## src/rtl/store_buffer_if.sv

```systemverilog
// CPU-side and dmem-side signal bundle of the posted-write store buffer.
// The slave modport is the buffer's view; master is the CPU/dmem side.
interface store_buffer_if #(
    parameter int DEPTH  = 4,
    parameter int ADDR_W = 32,
    parameter int DATA_W = 32
);
    logic [ADDR_W-1:0]        cpu_address;
    logic [DATA_W-1:0]        cpu_writeData;
    logic                     cpu_MemWrite;
    logic                     cpu_MemRead;
    logic [DATA_W-1:0]        cpu_ReadData;
    logic                     stall;
    logic                     mem_ready;
    logic [ADDR_W-1:0]        mem_address;
    logic [DATA_W-1:0]        mem_writeData;
    logic                     mem_MemWrite;
    logic                     mem_MemRead;
    logic [DATA_W-1:0]        mem_ReadData;
    logic [$clog2(DEPTH):0]   count;
    logic                     empty;
    logic                     full;

    modport slave (
        input  cpu_address, cpu_writeData, cpu_MemWrite, cpu_MemRead,
        input  mem_ready, mem_ReadData,
        output cpu_ReadData, stall, mem_address, mem_writeData,
        output mem_MemWrite, mem_MemRead, count, empty, full
    );

    modport master (
        output cpu_address, cpu_writeData, cpu_MemWrite, cpu_MemRead,
        output mem_ready, mem_ReadData,
        input  cpu_ReadData, stall, mem_address, mem_writeData,
        input  mem_MemWrite, mem_MemRead, count, empty, full
    );
endinterface

```

## src/rtl/store_buffer.sv

```systemverilog
// Posted-write store buffer: in-order FIFO of CPU stores drained to dmem when
// the port is free, with load forwarding from the youngest matching entry.
module store_buffer #(
    parameter int DEPTH  = 4,
    parameter int ADDR_W = 32,
    parameter int DATA_W = 32
) (
    input  logic            clk,
    input  logic            rst,
    store_buffer_if.slave   bus
);
    localparam int PTR_W = $clog2(DEPTH);
    localparam int CNT_W = PTR_W + 1;

    logic [ADDR_W-1:0] addr_mem [DEPTH];
    logic [DATA_W-1:0] data_mem [DEPTH];
    logic [PTR_W-1:0]  head;
    logic [PTR_W-1:0]  tail;
    logic [CNT_W-1:0]  count_q;

    logic              is_full;
    logic              load_req;
    logic              hit;
    logic [DATA_W-1:0] hit_data;
    logic              load_miss;
    logic              drain;
    logic              enq;

    assign is_full   = (count_q == CNT_W'(DEPTH));
    // A store wins over a simultaneous (illegal) load; the load is dropped.
    assign load_req  = bus.cpu_MemRead & ~bus.cpu_MemWrite;
    assign enq       = bus.cpu_MemWrite & ~is_full;
    assign load_miss = load_req & ~hit;
    assign drain     = (count_q != '0) & bus.mem_ready & ~load_miss;

    // Walk oldest to youngest so the last match seen is the youngest store.
    // Pointer sums are PTR_W wide, so DEPTH being a power of two makes wrap free.
    always_comb begin
        // NOTE: every combinational output gets a default first so no path
        // through the block leaves it unassigned and infers a latch.
        hit      = 1'b0;
        hit_data = '0;
        for (int i = 0; i < DEPTH; i++) begin
            if ((CNT_W'(i) < count_q) &&
                (addr_mem[head + PTR_W'(i)][ADDR_W-1:2] == bus.cpu_address[ADDR_W-1:2])) begin
                hit      = 1'b1;
                hit_data = data_mem[head + PTR_W'(i)];
            end
        end
    end

    always_comb begin
        bus.cpu_ReadData  = '0;
        bus.mem_MemRead   = 1'b0;
        bus.mem_MemWrite  = 1'b0;
        bus.mem_address   = '0;
        bus.mem_writeData = '0;
        if (load_miss) begin
            bus.mem_MemRead  = 1'b1;
            bus.mem_address  = bus.cpu_address;
            bus.cpu_ReadData = bus.mem_ReadData;
        end else begin
            if (load_req) bus.cpu_ReadData = hit_data;
            if (drain) begin
                bus.mem_MemWrite  = 1'b1;
                bus.mem_address   = addr_mem[head];
                bus.mem_writeData = data_mem[head];
            end
        end
    end

    assign bus.stall = bus.cpu_MemWrite & is_full;
    assign bus.count = count_q;
    assign bus.empty = (count_q == '0);
    assign bus.full  = is_full;

    // NOTE: sequential state uses non-blocking assignments so every register
    // samples pre-edge values regardless of block ordering.
    always_ff @(posedge clk or posedge rst) begin
        if (rst) begin
            head    <= '0;
            tail    <= '0;
            count_q <= '0;
        end else begin
            if (enq)   tail <= tail + 1'b1;
            if (drain) head <= head + 1'b1;
            case ({enq, drain})
                2'b10:   count_q <= count_q + 1'b1;
                2'b01:   count_q <= count_q - 1'b1;
                default: count_q <= count_q;
            endcase
        end
    end

    // NOTE: entry storage is deliberately not reset; validity is carried
    // entirely by head/tail/count, and unreset arrays map onto plain RAM.
    always_ff @(posedge clk) begin
        if (enq) begin
            addr_mem[tail] <= bus.cpu_address;
            data_mem[tail] <= bus.cpu_writeData;
        end
    end

    a_no_load_with_store: assert property (
        @(posedge clk) disable iff (rst) !(bus.cpu_MemWrite && bus.cpu_MemRead)
    ) else $error("store_buffer: cpu_MemWrite and cpu_MemRead asserted together");

endmodule

```

## src/flat_wrapper.sv

```systemverilog
// flat-port wrapper written by rule: the top's interface ports become plain ports
module store_buffer_flat 
#(
    parameter int DEPTH  = 4,
    parameter int ADDR_W = 32,
    parameter int DATA_W = 32
)
  (clk, rst, bus_cpu_address, bus_cpu_writeData, bus_cpu_MemWrite, bus_cpu_MemRead, bus_mem_ready, bus_mem_ReadData, bus_cpu_ReadData, bus_stall, bus_mem_address, bus_mem_writeData, bus_mem_MemWrite, bus_mem_MemRead, bus_count, bus_empty, bus_full);
  store_buffer_if #(.DEPTH(DEPTH), .ADDR_W(ADDR_W), .DATA_W(DATA_W)) bus_i ();
  input  logic clk;
  input  logic rst;
  input wire logic [$bits(bus_i.cpu_address)-1:0] bus_cpu_address;
  input wire logic [$bits(bus_i.cpu_writeData)-1:0] bus_cpu_writeData;
  input wire logic [$bits(bus_i.cpu_MemWrite)-1:0] bus_cpu_MemWrite;
  input wire logic [$bits(bus_i.cpu_MemRead)-1:0] bus_cpu_MemRead;
  input wire logic [$bits(bus_i.mem_ready)-1:0] bus_mem_ready;
  input wire logic [$bits(bus_i.mem_ReadData)-1:0] bus_mem_ReadData;
  output wire logic [$bits(bus_i.cpu_ReadData)-1:0] bus_cpu_ReadData;
  output wire logic [$bits(bus_i.stall)-1:0] bus_stall;
  output wire logic [$bits(bus_i.mem_address)-1:0] bus_mem_address;
  output wire logic [$bits(bus_i.mem_writeData)-1:0] bus_mem_writeData;
  output wire logic [$bits(bus_i.mem_MemWrite)-1:0] bus_mem_MemWrite;
  output wire logic [$bits(bus_i.mem_MemRead)-1:0] bus_mem_MemRead;
  output wire logic [$bits(bus_i.count)-1:0] bus_count;
  output wire logic [$bits(bus_i.empty)-1:0] bus_empty;
  output wire logic [$bits(bus_i.full)-1:0] bus_full;
  assign bus_i.cpu_address = bus_cpu_address;
  assign bus_i.cpu_writeData = bus_cpu_writeData;
  assign bus_i.cpu_MemWrite = bus_cpu_MemWrite;
  assign bus_i.cpu_MemRead = bus_cpu_MemRead;
  assign bus_i.mem_ready = bus_mem_ready;
  assign bus_i.mem_ReadData = bus_mem_ReadData;
  assign bus_cpu_ReadData = bus_i.cpu_ReadData;
  assign bus_stall = bus_i.stall;
  assign bus_mem_address = bus_i.mem_address;
  assign bus_mem_writeData = bus_i.mem_writeData;
  assign bus_mem_MemWrite = bus_i.mem_MemWrite;
  assign bus_mem_MemRead = bus_i.mem_MemRead;
  assign bus_count = bus_i.count;
  assign bus_empty = bus_i.empty;
  assign bus_full = bus_i.full;
  store_buffer #(.DEPTH(DEPTH), .ADDR_W(ADDR_W), .DATA_W(DATA_W)) u_core (.clk(clk), .rst(rst), .bus(bus_i));
endmodule
```

## config.mk

```make
export PLATFORM = asap7
export DESIGN_NAME = store_buffer_flat
export DESIGN_NICKNAME = d
export VERILOG_FILES = /design/src/rtl/store_buffer_if.sv /design/src/rtl/store_buffer.sv /design/src/flat_wrapper.sv
export SDC_FILE = /design/constraint.sdc
export NUM_CORES = 1
export LEC_CHECK = 0
export BUFFER_PORTS_ARGS = -buffer_cell BUFx2_ASAP7_75t_R
export CAP_MARGIN = 20
export CORE_AREA = 1 1 37.1 37.3
export CORNER = TC
export CTS_CLUSTER_SIZE = 16
export DETAILED_ROUTE_END_ITERATION = 8
export DIE_AREA = 0 0 38.1 38.3
export GPL_TIMING_DRIVEN = 0
export HOLD_SLACK_MARGIN = 8.0
export SYNTH_ARGS = -nofsm -noshare
export SYNTH_HDL_FRONTEND = slang
export SYNTH_SLANG_ARGS = --single-unit
export TNS_END_PERCENT = 100
```

## constraint.sdc

```tcl
# times in ps, capacitances in fF
create_clock -name clk -period 705 [get_ports clk]
set_input_delay 70.5 -clock clk [delete_from_list [all_inputs] [get_ports clk]]
set_output_delay 70.5 -clock clk [all_outputs]
set_load 0.5 [all_outputs]
```

==> Word level (Yosys, flattened, before mapping) <==
Memory sizes are Yosys's and may differ from the RTL's.
Index checks and enable logic that the tools add are counted.
{ "op_classes": {"n_reduce_logical": 7, "add_sub_neg": 6, "eq_ne": 7, "muxes": 20, "bitwise_logic": 10, "magnitude_cmp": 4} }
{ "op_table": {"columns": ["cell", "count"], "rows": [
  ["two-way mux 32 bit", 10],
  ["equality test 30 bit", 4],
  ["two-way mux 1 bit", 9],
  ["AND 1 bit", 6],
  ["less-than comparator 1 x 3 -> 1 bit (first input constant)", 2],
  ["less-than comparator 2 x 3 -> 1 bit (first input constant)", 2],
  ["one-hot mux 3 bit (2 select lines)", 1],
  ["adder 2 x 1 -> 2 bit (second input constant)", 2],
  ["adder 2 bit (second input constant)", 2],
  ["logical AND 1 bit", 4],
  ["NOT 1 bit", 4],
  ["adder 3 x 1 -> 3 bit (second input constant)", 1],
  ["equality test 3 bit (second input constant)", 1],
  ["logical NOT 3 bit", 1],
  ["nonzero test 3 bit", 1],
  ["subtractor 3 x 1 -> 3 bit (second input constant)", 1],
  ["equality test 2 x 1 -> 1 bit (second input constant)", 1],
  ["equality test 2 bit (second input constant)", 1],
  ["nonzero test 2 bit", 1]
]} }
{ "word_totals": {"ramBits": 256, "output_inout_bits": 104, "memories": 2, "input_bits": 101, "word_cells": 59, "regBits": 7} }
{ "memory_table": {"columns": ["memory", "depth", "word_bits", "rd", "rd_clocked_by_memory_dff", "wr", "line", "source"], "rows": [
  ["u_core.addr_mem", 4, 32, 4, 0, 1, "store_buffer.sv:15", "logic [ADDR_W-1:0] addr_mem [DEPTH];"],
  ["u_core.data_mem", 4, 32, 4, 0, 1, "store_buffer.sv:16", "logic [DATA_W-1:0] data_mem [DEPTH];"]
]} }

==> Longest topological paths before layout <==
Gate-level depths: netlist of run 1.
An unclocked memory read counts as a cell.
{ "depth": {"word_depth": 13, "ltp_mapped": 16, "mapped_depth_nobuf": 11} }

==> Worst setup path before layout of run 1 <==
OpenSTA, ideal clock, no wires.
{ "synth_timing": {"path_type": "register to output", "startpoint": "register u_core.head[0]", "endpoint": "output port bus_cpu_ReadData[10]", "path_buffers": 5, "arrival_time_ps": 481.5, "t_required_ps": 634.5, "setup_slack_ps": 153.0, "path_stages_with_launch": 16, "path_cell_list": "DFFASRHQNx1 > BUFx6f > BUFx6f > BUFx3 > NAND2x1 > OAI21x1 > AO22x1 > OR5x1 > OR5x1 > OR3x1 > BUFx2 > BUFx3 > NOR3x1 > AOI211x1 > OA31x2 > OAI22x1"} }
{ "synth_via": {"elab_chain_len": 10, "word_cells_on_any_way": 25, "classes_between": "3 x add/sub; 4 x eq/ne; 10 x mux; 2 x bitwise; 4 x reduce/logical; 2 x memory"} }
{ "synth_lines": {"columns": ["item", "line", "source"], "rows": [
  ["from (decl)", "store_buffer.sv:17", "logic [PTR_W-1:0] head;"],
  ["from (signal assigned)", "store_buffer.sv:86", "if (drain) head <= head + 1'b1;"],
  ["adder 2 x 1 -> 2 bit / memory read (4 x 32 bit) (equally long branches)", null, null],
  ["memory read (4 x 32 bit) / equality test 30 bit (equally long branches)", null, null],
  ["equality test 30 bit / logical AND 1 bit (equally long branches)", "store_buffer.sv:45, store_buffer.sv:44", null],
  ["logical AND 1 bit / two-way mux 1 bit (equally long branches)", "store_buffer.sv:44", "if ((CNT_W'(i) < count_q) &&"],
  ["two-way mux 1 bit (3 in a row)", "store_buffer.sv:44", null],
  ["NOT 1 bit", "store_buffer.sv:33", "assign load_miss = load_req & ~hit;"],
  ["AND 1 bit", "store_buffer.sv:33", null],
  ["two-way mux 32 bit *", "store_buffer.sv:58", "if (load_miss) begin"],
  ["to (decl)", "flat_wrapper.sv:18", "output wire logic [$bits(bus_i.cpu_ReadData)-1:0] bus_cpu_ReadData;"]
]} }
Mark *: on every way between the ends. The rest lies on a longest branch, timed or not.

==> Worst setup path after layout of run 1 <==
{ "layout_timing": {"startpoint": "register u_core.head[1]", "endpoint": "output port bus_mem_address[4]"} }
{ "layout_via": {"elab_chain_len": 13, "word_cells_on_any_way": 22, "classes_between": "3 x add/sub; 4 x eq/ne; 6 x mux; 4 x bitwise; 4 x reduce/logical; 1 x memory"} }
{ "layout_lines": {"columns": ["item", "line", "source"], "rows": [
  ["adder 2 x 1 -> 2 bit / memory read (4 x 32 bit) (equally long branches)", null, null],
  ["memory read (4 x 32 bit) *", null, null],
  ["equality test 30 bit / logical AND 1 bit (equally long branches)", "store_buffer.sv:45, store_buffer.sv:44", null],
  ["logical AND 1 bit / two-way mux 1 bit (equally long branches)", "store_buffer.sv:44", null],
  ["two-way mux 1 bit (3 in a row)", "store_buffer.sv:44", null],
  ["NOT 1 bit", "store_buffer.sv:33", null],
  ["AND 1 bit", "store_buffer.sv:33", null],
  ["NOT 1 bit", "store_buffer.sv:34", "assign drain = (count_q != '0) & bus.mem_ready & ~load_miss;"],
  ["AND 1 bit", "store_buffer.sv:34", null],
  ["two-way mux 32 bit", "store_buffer.sv:64", "if (drain) begin"],
  ["two-way mux 32 bit *", "store_buffer.sv:58", null],
  ["to (decl)", "flat_wrapper.sv:20", "output wire logic [$bits(bus_i.mem_address)-1:0] bus_mem_address;"]
]} }
Marked as above.

==> results of run 1 <==
flip-flops by register name (all words and copies together), names as in the netlist:
register	count
u_core.data_mem	128
u_core.bus.count	3
u_core.tail	2
u_core.addr_mem	128
u_core.head	2
layer usage:
metal | GRT usage, % | vias to the layer above
M6 | 0.01276 | 10
M7 | 0.09423 | -
M2 | 22.92 | 16414
M3 | 19.05 | 2973
M1 | - | 10360
M5 | 3.585 | 36
M4 | 4.906 | 452
worst max path at each step:
| stage | from | endpoint | slack, ps | cells after the start |
|---|---|---|---|---|
| floorplan | u_core.head[0] | bus_cpu_ReadData[10] | 153 | 15 |
| global placement | u_core.head[1] | bus_mem_address[28] | -27 | 13 |
| detailed placement | u_core.head[1] | bus_mem_address[28] | -30 | 13 |
| CTS | u_core.head[1] | bus_mem_address[31] | -0.4 | 16 |
| global route | u_core.head[1] | bus_mem_address[0] | -8 | 16 |
| finish | u_core.head[1] | bus_mem_address[4] | -1 | 16 |
synthesized netlist by cell type, drive strengths merged, types with 6 or more instances:
cell type | n | share of area (%)
OAI22 | 30 | 1.4
NOR2 | 332 | 9.0
AOI211 | 54 | 2.9
AO21 | 417 | 11
OA21 | 88 | 2.8
DFFASRHQN | 7 | 0.82
DFFHQN | 256 | 23
AO32 | 38 | 1.4
XNOR2 | 57 | 2.8
OAI21 | 67 | 2.4
OA211 | 248 | 8.9
NAND2 | 243 | 6.6
AO22 | 13 | 0.53
INV | 211 | 2.9
BUF | 261 | 6.0
AO221 | 7 | 0.32
OR2 | 33 | 0.89
AO211 | 11 | 0.79
OR3 | 43 | 1.2
AND3 | 48 | 1.3
AND5 | 10 | 0.36
OA31 | 17 | 1.1
AOI21 | 64 | 2.3
AND2 | 134 | 3.6
OR4 | 6 | 0.19
AO31 | 15 | 1.1
AND4 | 20 | 0.63
OR5 | 6 | 0.22
AOI22 | 16 | 0.72
NOR3 | 28 | 1.4
OA22 | 9 | 0.41
final cells by class:
| class | instances | area (sq um) | area share (%) |
|---|---|---|---|
| repair buffers | 261 | 19.89 | 5.423 |
| clock buffers | 25 | 6.707 | 1.829 |
| plain buffers | 259 | 24.63 | 6.715 |
| clock inverters | 2 | 0.4520 | 0.1233 |
| multi-input cells | 2068 | 218.3 | 59.52 |
| flip-flops and latches | 263 | 77.30 | 21.08 |
| tie cells | 7 | 0.3062 | 0.08350 |
| inverters | 211 | 9.346 | 2.549 |
| well taps | 336 | 9.798 | 2.672 |
power breakdown:
part           leakage [nW]  switching (mW)  internal, mW
Sequential             60.0           0.263         0.866
Clock                  10.8           0.170         0.201
Combinational           232            1.76          1.52
Total                   302            2.19          2.59
cell families (layout without fill, tap and decap cells):
logic type             after synthesis  count (layout)
other                                1               7
XOR/XNOR                            58              58
AO/OA/AOI/OAI                     1102            1102
buffers and inverters              472             758
flip-flops                         263             263
AND/OR/NAND/NOR                    908             908
through the flow:
| stage | hold slack (ps) | power [mW] | cell area (sq um) | util [%] |
|---|---|---|---|---|
| global placement | 71.41 | 4.205 | 347.6 | 26.64 |
| global route | 10.04 | 4.866 | 366.7 | 28.10 |
| CTS | 8.993 | 4.632 | 361.9 | 27.73 |
| floorplan | 64.08 | 3.604 | 323.9 | - |
| detailed placement | 71.26 | 4.213 | 347.6 | 26.64 |
| finish | 13.11 | 4.778 | 366.7 | 28.10 |
worst max-delay path: stages (launching register included):
cell and delay, ps:
DFFASRHQNx1 60, BUFx6f 25, INVx2 17, BUFx6f 27, BUFx12f 24, BUFx4f 28, AND2x2 27, AOI22x1 13
AND5x1 43, AND5x1 45, AND4x2 47, AO21x1 29, OAI21x1 23, INVx2 21, BUFx6f 25, AO32x1 39
BUFx2 24
cells in the final DEF, fill, tap and decap left out, types with 6 or more instances in the layout:
master,instances
AO21x1,409
BUFx2,404
NOR2x1,332
DFFHQNx1,256
OA211x2,248
NAND2x1,238
INVx1,206
AND2x2,132
OA21x2,88
OAI21x1,67
AOI21x1,64
XNOR2x2,57
AOI211x1,54
BUFx3,49
AND3x1,47
OR3x1,42
BUFx6f,41
AO32x1,38
OR2x2,33
OAI22x1,30
NOR3x1,28
BUFx4f,18
OA31x2,17
BUFx16f,17
AND4x1,16
AOI22x1,16
AO31x2,15
AO22x1,13
AO211x2,11
BUFx12f,11
AND5x1,9
OA22x2,9
AO21x2,8
DFFASRHQNx1,7
TIEHIx1,7
OR4x1,6
OR5x1,6
AO221x1,6
what timing repair did:
action / CTS / global route
pin swaps: 13 / 24
setup buffers: 11 / 18
cloned: 0 / 3
hold buffers: 37 / 0
setup endpoints to repair: 98 / 95
gates resized for setup: 137 / 81
endpoints found under the hold margin: 147 / 0
==> impl_metrics.yaml, run 1 <==
status:
  status: "complete, but fails checks"
  failed_checks: "negative setup slack"
floorplanning:
  rows: 134
  die_w_microns: 38.10
  dieArea_sq_um: 1459
  start_util_pct: 24.79
  core_sq_um: 1305
  ios: 205
  die_h_microns: 38.30
sta:
  setup_viol: 2
  fin_crit_sh_pct: 100.2
  setup_tns_ps: -1.418
  rsz0062_at_grt: "yes"
  slew_headroom_pct: 54.73
  tightest_slew_ps: 144.9
  finalCriticalPeriod_ps: 706.4
  report.final.hold_viol_count: 0
  skew_ps: 9.634
  setup_ws_ps: -1.360
  slew_viol_final: 0
  max_freq_mhz: 1416
place:
  hpwl_mm: 10.09
  dp_slack_ps: -29.60
  port_buffers: 192
  finalWeightedCongestion: 0.7128
  dp.cells: 3338
synth:
  async_flop_share_pct: 2.662
  synthSimpleGateAreaFrac_pct: 25.57
  ys_warn_count: 1
  ys_ff_latch: 263
  ys_types: 43
  netlist_area_sq_um: 323.6
  syn_area_per_cell_sq_um: 0.1154
  synth-compound-area-share_pct: 38.74
  synth_cells: 2804
  synth_comb_area_leader: "compound AO/OA/AOI/OAI gates"
  synthFlopType: "DFFHQNx1"
  yosysSeqAreaShare_pct: 23.89
  synthAdderAreaFrac_pct: 0
  synthXorXnorAreaFrac_pct: 2.875
critical_path:
  r2r_cells: 15
  rr_endpoint: "u_core.head[0]"
  critPathKind: "reg -> out"
  path_max_fanout: 10
  start_kind: "flip-flop"
  ff2ff_setup_slack_ps: 173
  cp.required_ps: 635
  worstSetupEndpointType: "output port"
  r2r_start: "u_core.head[1]"
  cp_data_arrival_time_ps: 636
route:
  drc_errors: 0
  wl_m2_mm: 4.448
  drt_iter0_markers: 814
  routed.top_layer: "M7"
  vias: 30245
  totalWireLength_mm: 13.19
  dr_wl_m4_mm: 2.181
  ant_nets: 0
  avgRoutedWirePerCell_microns: 3.844
  drt-vias-per-instance: 8.813
  dr.pass1.iters: 4
  route.m3.wl_mm: 5.784
cells_and_area:
  n_antenna_cell: 0
  synthToLayoutAreaGrowth_pct: 13.32
  finalNetCount: 3192
  final_cells: 3432
  drive_gt1_share_pct: 38.57
  fillCellCount: 6061
clock_tree:
  clock-sinks: 263
  insertion_delay_ps: 97
  worst_setup_hold_path_clk_slew_ps: 14
  clockRootBuffer: "BUFx8"
  cts_buffer_depth: 3
  htreeDepth: 1
  cts_made_buffers: 20
  cts_tree: "done"
pwr:
  p_leak_nw: 302.4
  ir_worst_vdd_v: 0.003520
  power_density_nw_per_um2: 13030
run:
  drv_cap: 0
global_route:
  grt.total_usage_pct: 10.26
  grt_pass1_wl_mm: 17.56
  grt_pass1_vias: 25058
  grt_max_degree: 18
  grt-ovfl-total: 0
min_path:
  min_path_cells: 2
  hp-class: "in -> reg"
  hold_start: "bus_cpu_address[5]"
  min_delay_worst_endpoint: "u_core.addr_mem[1][5]"
Note: power is estimated with default switching activity, not from simulation.
==> run 2, diff against run 1 <==
--- a/config.mk
+++ b/config.mk
@@ -14,6 +14,7 @@
 export DIE_AREA = 0 0 38.1 38.3
 export GPL_TIMING_DRIVEN = 0
 export HOLD_SLACK_MARGIN = 8.0
+export SKIP_LAST_GASP = 1
 export SYNTH_ARGS = -nofsm -noshare
 export SYNTH_HDL_FRONTEND = slang
 export SYNTH_SLANG_ARGS = --single-unit
==> run 2 against run 1 <==
The run still ends with negative setup slack unresolved. Wire length about the same. Clock skew about the same. Sequential power about the same. Worst setup slack improved by 0.39 ps. Clock-buffer cell count stayed put. Hold slack is essentially flat. Non-clock buffer count stayed put. Utilization about the same. Final cell count unchanged. Total power barely moved. Fmax about the same. Critical endpoint unchanged.
==> impl_metrics.yaml, run 2 (synthesis results as in run 1) <==
route:
  route.m3.wl_mm: 5.785
  drt_iter0_markers: 809
  drc_errors: 0
  avgRoutedWirePerCell_microns: 3.845
  dr_wl_m4_mm: 2.170
  wl_m2_mm: 4.456
  vias: 30223
  drt-vias-per-instance: 8.806
  ant_nets: 0
  dr.pass1.iters: 4
  totalWireLength_mm: 13.20
pwr:
  swShare_pct: 45.83
  comb_power_share_pct: 68.6
  internal_power_mw: 2.588
  p_leak_nw: 302.4
  p_sw_mw: 2.190
  ir_worst_vdd_v: 0.003520
  p_clk_share_pct: 7.8
  power_density_nw_per_um2: 13030
  seq_power_share_pct: 23.6
  p_total_mw: 4.778
sta:
  setup_ws_ps: -0.9660
  rsz0062_at_grt: "yes"
  finalCriticalPeriod_ps: 706.0
  fin_crit_sh_pct: 100.1
  slew_headroom_pct: 54.73
  whs_ps: 13.11
  skew_ps: 9.628
  setup_viol: 1
  slew_viol_final: 0
  tightest_slew_ps: 144.9
  report.final.hold_viol_count: 0
  max_freq_mhz: 1417
status:
  status: "complete, but fails checks"
  failed_checks: "negative setup slack"
cells_and_area:
  finalNetCount: 3192
  fillCellCount: 6061
  final_common_cell: "AO21x1"
  n_antenna_cell: 0
  final_area_sq_um: 366.7
  drive_gt1_share_pct: 38.53
  synthToLayoutAreaGrowth_pct: 13.32
  final_cells: 3432
  final_cell_mix: "AO21x1 (410), BUFx2 (404), NOR2x1 (332)"
global_route:
  grt.total_usage_pct: 10.26
  grt_pass1_vias: 25058
  grt_pass1_wl_mm: 17.56
  grt-ovfl-total: 0
  grt_max_degree: 18
clock_tree:
  insertion_delay_ps: 97
  cts_made_buffers: 20
  cts_buffer_depth: 3
  clock-sinks: 263
  cts_tree: "done"
  htreeDepth: 1
  clockRootBuffer: "BUFx8"
  worst_setup_hold_path_clk_slew_ps: 14
min_path:
  hp-class: "in -> reg"
critical_path:
  critPathKind: "reg -> out"
  cp.required_ps: 635
  worstSetupEndpointType: "output port"
  path_max_fanout: 10
  start_kind: "flip-flop"
  cp_data_arrival_time_ps: 635
floorplanning:
  dieArea_sq_um: 1459
  rows: 134
  die_h_microns: 38.30
  ios: 205
  die_w_microns: 38.10
  core_sq_um: 1305
  start_util_pct: 24.79
place:
  finalWeightedCongestion: 0.7128
  hpwl_mm: 10.09
  port_buffers: 192
  dpl-instance-area_sq_um: 347.6
  dp.cells: 3338
run:
  drv_cap: 0
==> run 2: changes by cell type in the layout (fill, tap and decap cells not counted) <==
cell | previous run | this run
AO21x2 | 8 | 7
AO21x1 | 409 | 410
==> run 2: power groups by stage <==
stage | clock [mW] | sequential, mW | combinational (mW)
after floorplan | 0 | 1.09 | 2.51
final | 0.371 | 1.13 | 3.28
after global placement | 0 | 1.14 | 3.07
after CTS | 0.373 | 1.13 | 3.13
after global routing | 0.389 | 1.14 | 3.33
after detailed placement | 0 | 1.14 | 3.08
==> run 2: metrics by stage <==
stage | worst slack, ps | util [%] | setup TNS, ps
2_1_floorplan | 153.0 | - | 0
3_3_place_gp | -27.39 | 26.64 | -404.9
3_5_place_dp | -29.60 | 26.64 | -449.5
4_1_cts | -0.3949 | 27.73 | -0.5982
5_1_grt | -8.379 | 28.10 | -92.37
6_report | -0.9660 | 28.10 | -0.9660
==> run 2: path summary, 6_finish.rpt <==
path	from	endpoint	slack, ps	cells after the start
worst max-delay path	u_core.head[1]	bus_mem_address[4]	-1	15
worst min-delay path	bus_cpu_address[5]	u_core.addr_mem[1][5]	13	2
worst max register to register	u_core.head[1]	u_core.head[0]	173	14
worst min register to register	u_core.addr_mem[1][1]	u_core.addr_mem[1][1]	72	2
max in group asynchronous	rst	u_core.bus.count[1]	667	3
min in group asynchronous	rst	u_core.tail[0]	15	3
==> run 2: metal layers <==
layer / vias to the layer above / track usage, % / part of all wire [%]
M1: 10360 / - / -
M2: 16408 / 22.92 / 34
M3: 2951 / 19.05 / 44
M4: 458 / 4.906 / 16
M5: 40 / 3.585 / 5.6
M6: 6 / 0.01276 / 0.25
M7: - / 0.09423 / 0.083
==> run 2: final cells by class <==
| cell class | instances | area [sq um] | area share [%] |
|---|---|---|---|
| plain buffers | 259 | 24.63 | 6.716 |
| tie cells | 7 | 0.3062 | 0.08350 |
| multi-input cells | 2068 | 218.3 | 59.52 |
| clock inverters | 2 | 0.4520 | 0.1233 |
| repair buffers | 261 | 19.89 | 5.423 |
| inverters | 211 | 9.346 | 2.549 |
| well taps | 336 | 9.798 | 2.672 |
| clock buffers | 25 | 6.707 | 1.829 |
| flip-flops and latches | 263 | 77.30 | 21.08 |
==> run 2: timing repair <==
| action | 4_1_cts | 5_1_grt |
|---|---|---|
| setup endpoints to repair | 98 | 95 |
| hold buffers | 37 | 0 |
| gates cloned | 0 | 3 |
| pin swaps | 13 | 24 |
| hold endpoints to repair | 147 | 0 |
| resized for setup | 136 | 81 |
| setup buffers | 11 | 18 |
==> run 2: critical path, stage by stage (launching register included) <==
cell and delay (ps):
DFFASRHQNx1 60, BUFx6f 25, BUFx2 49, BUFx3 46, NOR2x1 19, INVx1 16
OR2x2 22, AND5x1 38, AND5x1 45, AND4x2 47, AO21x1 29, OAI21x1 23
INVx2 21, BUFx6f 25, AO32x1 39, BUFx2 24
==> run 3, diff against run 2 <==
--- a/config.mk
+++ b/config.mk
@@ -5,16 +5,16 @@
 export SDC_FILE = /design/constraint.sdc
 export NUM_CORES = 1
 export LEC_CHECK = 0
-export BUFFER_PORTS_ARGS = -buffer_cell BUFx2_ASAP7_75t_R
 export CAP_MARGIN = 20
 export CORE_AREA = 1 1 37.1 37.3
 export CORNER = TC
 export CTS_CLUSTER_SIZE = 16
 export DETAILED_ROUTE_END_ITERATION = 8
 export DIE_AREA = 0 0 38.1 38.3
+export DONT_BUFFER_PORTS = 1
 export GPL_TIMING_DRIVEN = 0
 export HOLD_SLACK_MARGIN = 8.0
-export SKIP_LAST_GASP = 1
+export PLACE_DENSITY_LB_ADDON = 0.25
 export SYNTH_ARGS = -nofsm -noshare
 export SYNTH_HDL_FRONTEND = slang
 export SYNTH_SLANG_ARGS = --single-unit
==> run 3 against run 2 <==
The run now ends clean. Critical path depth decreased by 2. Sequential power about the same. Register-to-register slack got worse by 49 ps. Utilization down 0.78 points. Non-clock buffer count fell by 124. Combinational power barely moved. Final cell count down 3.6%. Worst setup slack gained 6.0 ps. First-iteration DRC count is 19% lower. Design area decreased by 2.8%. Critical path type unchanged. Largest cell class unchanged. Largest power group unchanged.
==> impl_metrics.yaml, run 3 (synthesis results as in run 1) <==
sta:
  whs_ps: 12.64
  slew_viol_final: 0
  setup_ws_ps: 5.021
  report.final.hold_viol_count: 0
  setup_viol: 0
  finalCriticalPeriod_ps: 700.0
  fin_crit_sh_pct: 99.29
  slew_headroom_pct: 50.33
  max_freq_mhz: 1429
  skew_ps: 8.692
  tightest_slew_ps: 159.0
route:
  drt-vias-per-instance: 8.958
  avgRoutedWirePerCell_microns: 4.224
  ant_nets: 0
  vias: 29625
  totalWireLength_mm: 13.97
  drt_iter0_markers: 653
  drc_errors: 0
  dr.pass1.iters: 7
floorplanning:
  die_h_microns: 38.30
  core_sq_um: 1305
  start_util_pct: 24.79
  dieArea_sq_um: 1459
  ios: 205
  rows: 134
  die_w_microns: 38.10
critical_path:
  worstSetupPathDepth: 13
  critPathKind: "reg -> out"
  worstSetupEndpointType: "output port"
  cp_data_arrival_time_ps: 629
  crit_buf_inv: 5
  r2r_cells: 16
  path_max_fanout: 10
  slowest_delay_ps: 61
  cp_top_family: "buffers and inverters"
  start_kind: "flip-flop"
  crit_chain: "BUFx6f, BUFx2, BUFx3, BUFx2, AO21x1, XNOR2x2, AOI211x1, AND5x1, AND3x2, BUFx3, OA211x2, AOI21x1, OAI21x1"
  cp.required_ps: 635
  cp_slowest_cell: "AND5x1"
clock_tree:
  htreeDepth: 1
  insertion_delay_ps: 98
  cts_buffer_depth: 3
  cts_made_buffers: 20
  clockRootBuffer: "BUFx8"
  worst_setup_hold_path_clk_slew_ps: 14
  clock-sinks: 263
  cts_tree: "done"
run:
  drv_cap: 0
place:
  port_buffers: 0
  dp.cells: 3146
  hpwl_mm: 10.62
  finalWeightedCongestion: 0.6862
  dp_slack_ps: -47.13
pwr:
  seq_power_share_pct: 23.7
  power_density_nw_per_um2: 13360
  p_leak_nw: 288.6
  swShare_pct: 46.30
  p_clk_share_pct: 7.9
  comb_power_share_pct: 68.4
  ir_worst_vdd_v: 0.003823
  p_sw_mw: 2.205
  internal_power_mw: 2.557
status:
  status: "finished clean"
min_path:
  min_path_cells: 2
  hp-class: "in -> reg"
cells_and_area:
  drive_gt1_share_pct: 35.88
  final_common_cell: "AO21x1"
  final_util_pct: 27.31
  final_cells: 3307
  finalNetCount: 3068
  final_cell_mix: "AO21x1 (411), NOR2x1 (332), BUFx2 (289)"
  fillCellCount: 6200
  synthToLayoutAreaGrowth_pct: 10.16
  n_antenna_cell: 0
global_route:
  grt_pass1_wl_mm: 18.31
  grt_max_degree: 18
  grt_pass1_vias: 24026
  grt.total_usage_pct: 10.87
  grt-ovfl-total: 0
-- run 3: cell types whose count changed in the layout (fill, tap and decap cells not counted), moves of 2 or more --
cell,previous run,this run
NAND2x2,5,7
BUFx2,404,289
INVx2,4,2
BUFx6f,41,25
NAND2x1,238,236
BUFx4f,18,28
-- run 3: layout make-up --
class | count | area, sq um | share of cell area [%]
Multi-Input combinational cell | 2068 | 218.1 | 61.19
Sequential cell | 263 | 77.30 | 21.69
Buffer | 260 | 23.91 | 6.708
Timing Repair Buffer | 136 | 10.51 | 2.949
Tap cell | 336 | 9.798 | 2.749
Inverter | 211 | 9.346 | 2.622
Clock buffer | 25 | 6.794 | 1.906
Clock inverter | 1 | 0.3791 | 0.1063
Tie cell | 7 | 0.3062 | 0.08589
-- run 3: power groups by stage --
stage / combinational [mW] / sequential [mW] / clock [mW]
detailed placement: 3.06 / 1.14 / 0
finish: 3.26 / 1.13 / 0.376
global route: 3.33 / 1.14 / 0.394
global placement: 3.06 / 1.14 / 0
CTS: 3.14 / 1.13 / 0.379
floorplan: 2.51 / 1.09 / 0
-- run 3: worst paths after layout --
path	slack [ps]	endpoint	start
hold / removal	13	u_core.addr_mem[0][2]	bus_cpu_address[2]
setup / recovery	5	bus_cpu_ReadData[22]	u_core.head[1]
hold reg to reg	72	u_core.addr_mem[1][1]	u_core.addr_mem[1][1]
setup reg to reg	125	u_core.bus.count[2]	u_core.head[0]
min in group asynchronous	15	u_core.tail[0]	rst
max in group asynchronous	668	u_core.head[1]	rst
-- run 3: what timing repair did --
item                                   in CTS  in global routing
setup buffers                               9                 13
gates resized for setup                    93                 92
gates cloned                                0                  3
endpoints found under the hold margin     163                  0
pin swaps                                  12                 21
setup endpoints to repair                  98                 94
hold buffers                              111                  0
-- run 3: per-stage QoR --
step           TNS [ps]  area, sq um  power [mW]
2_1_floorplan         0        323.9       3.604
3_3_place_gp     -818.9        333.6       4.196
3_5_place_dp     -851.8        333.6       4.195
4_1_cts               0        351.9       4.641
5_1_grt          -21.30        356.5       4.870
6_report              0        356.5       4.762
-- run 3: per-layer routing --
metal	wire length [microns]	share of wire (%)	vias to the layer above	GRT usage, %
M5	504	3.6	13	2.366
M2	5390	39	16928	25.60
M3	6385	46	2279	21.09
M6	5	0.036	2	0.004254
M7	17	0.12	-	0.1168
M4	1667	12	292	4.008
M1	-	-	10111	-
-- run 3: worst reg2reg max path, delay by kind of cell, from the launching register on --
kind	cells	stage delay, ps
AO/OA/AOI/OAI	5	181
buffers and inverters	6	156
flip-flops	1	59
AND/OR/NAND/NOR	5	176
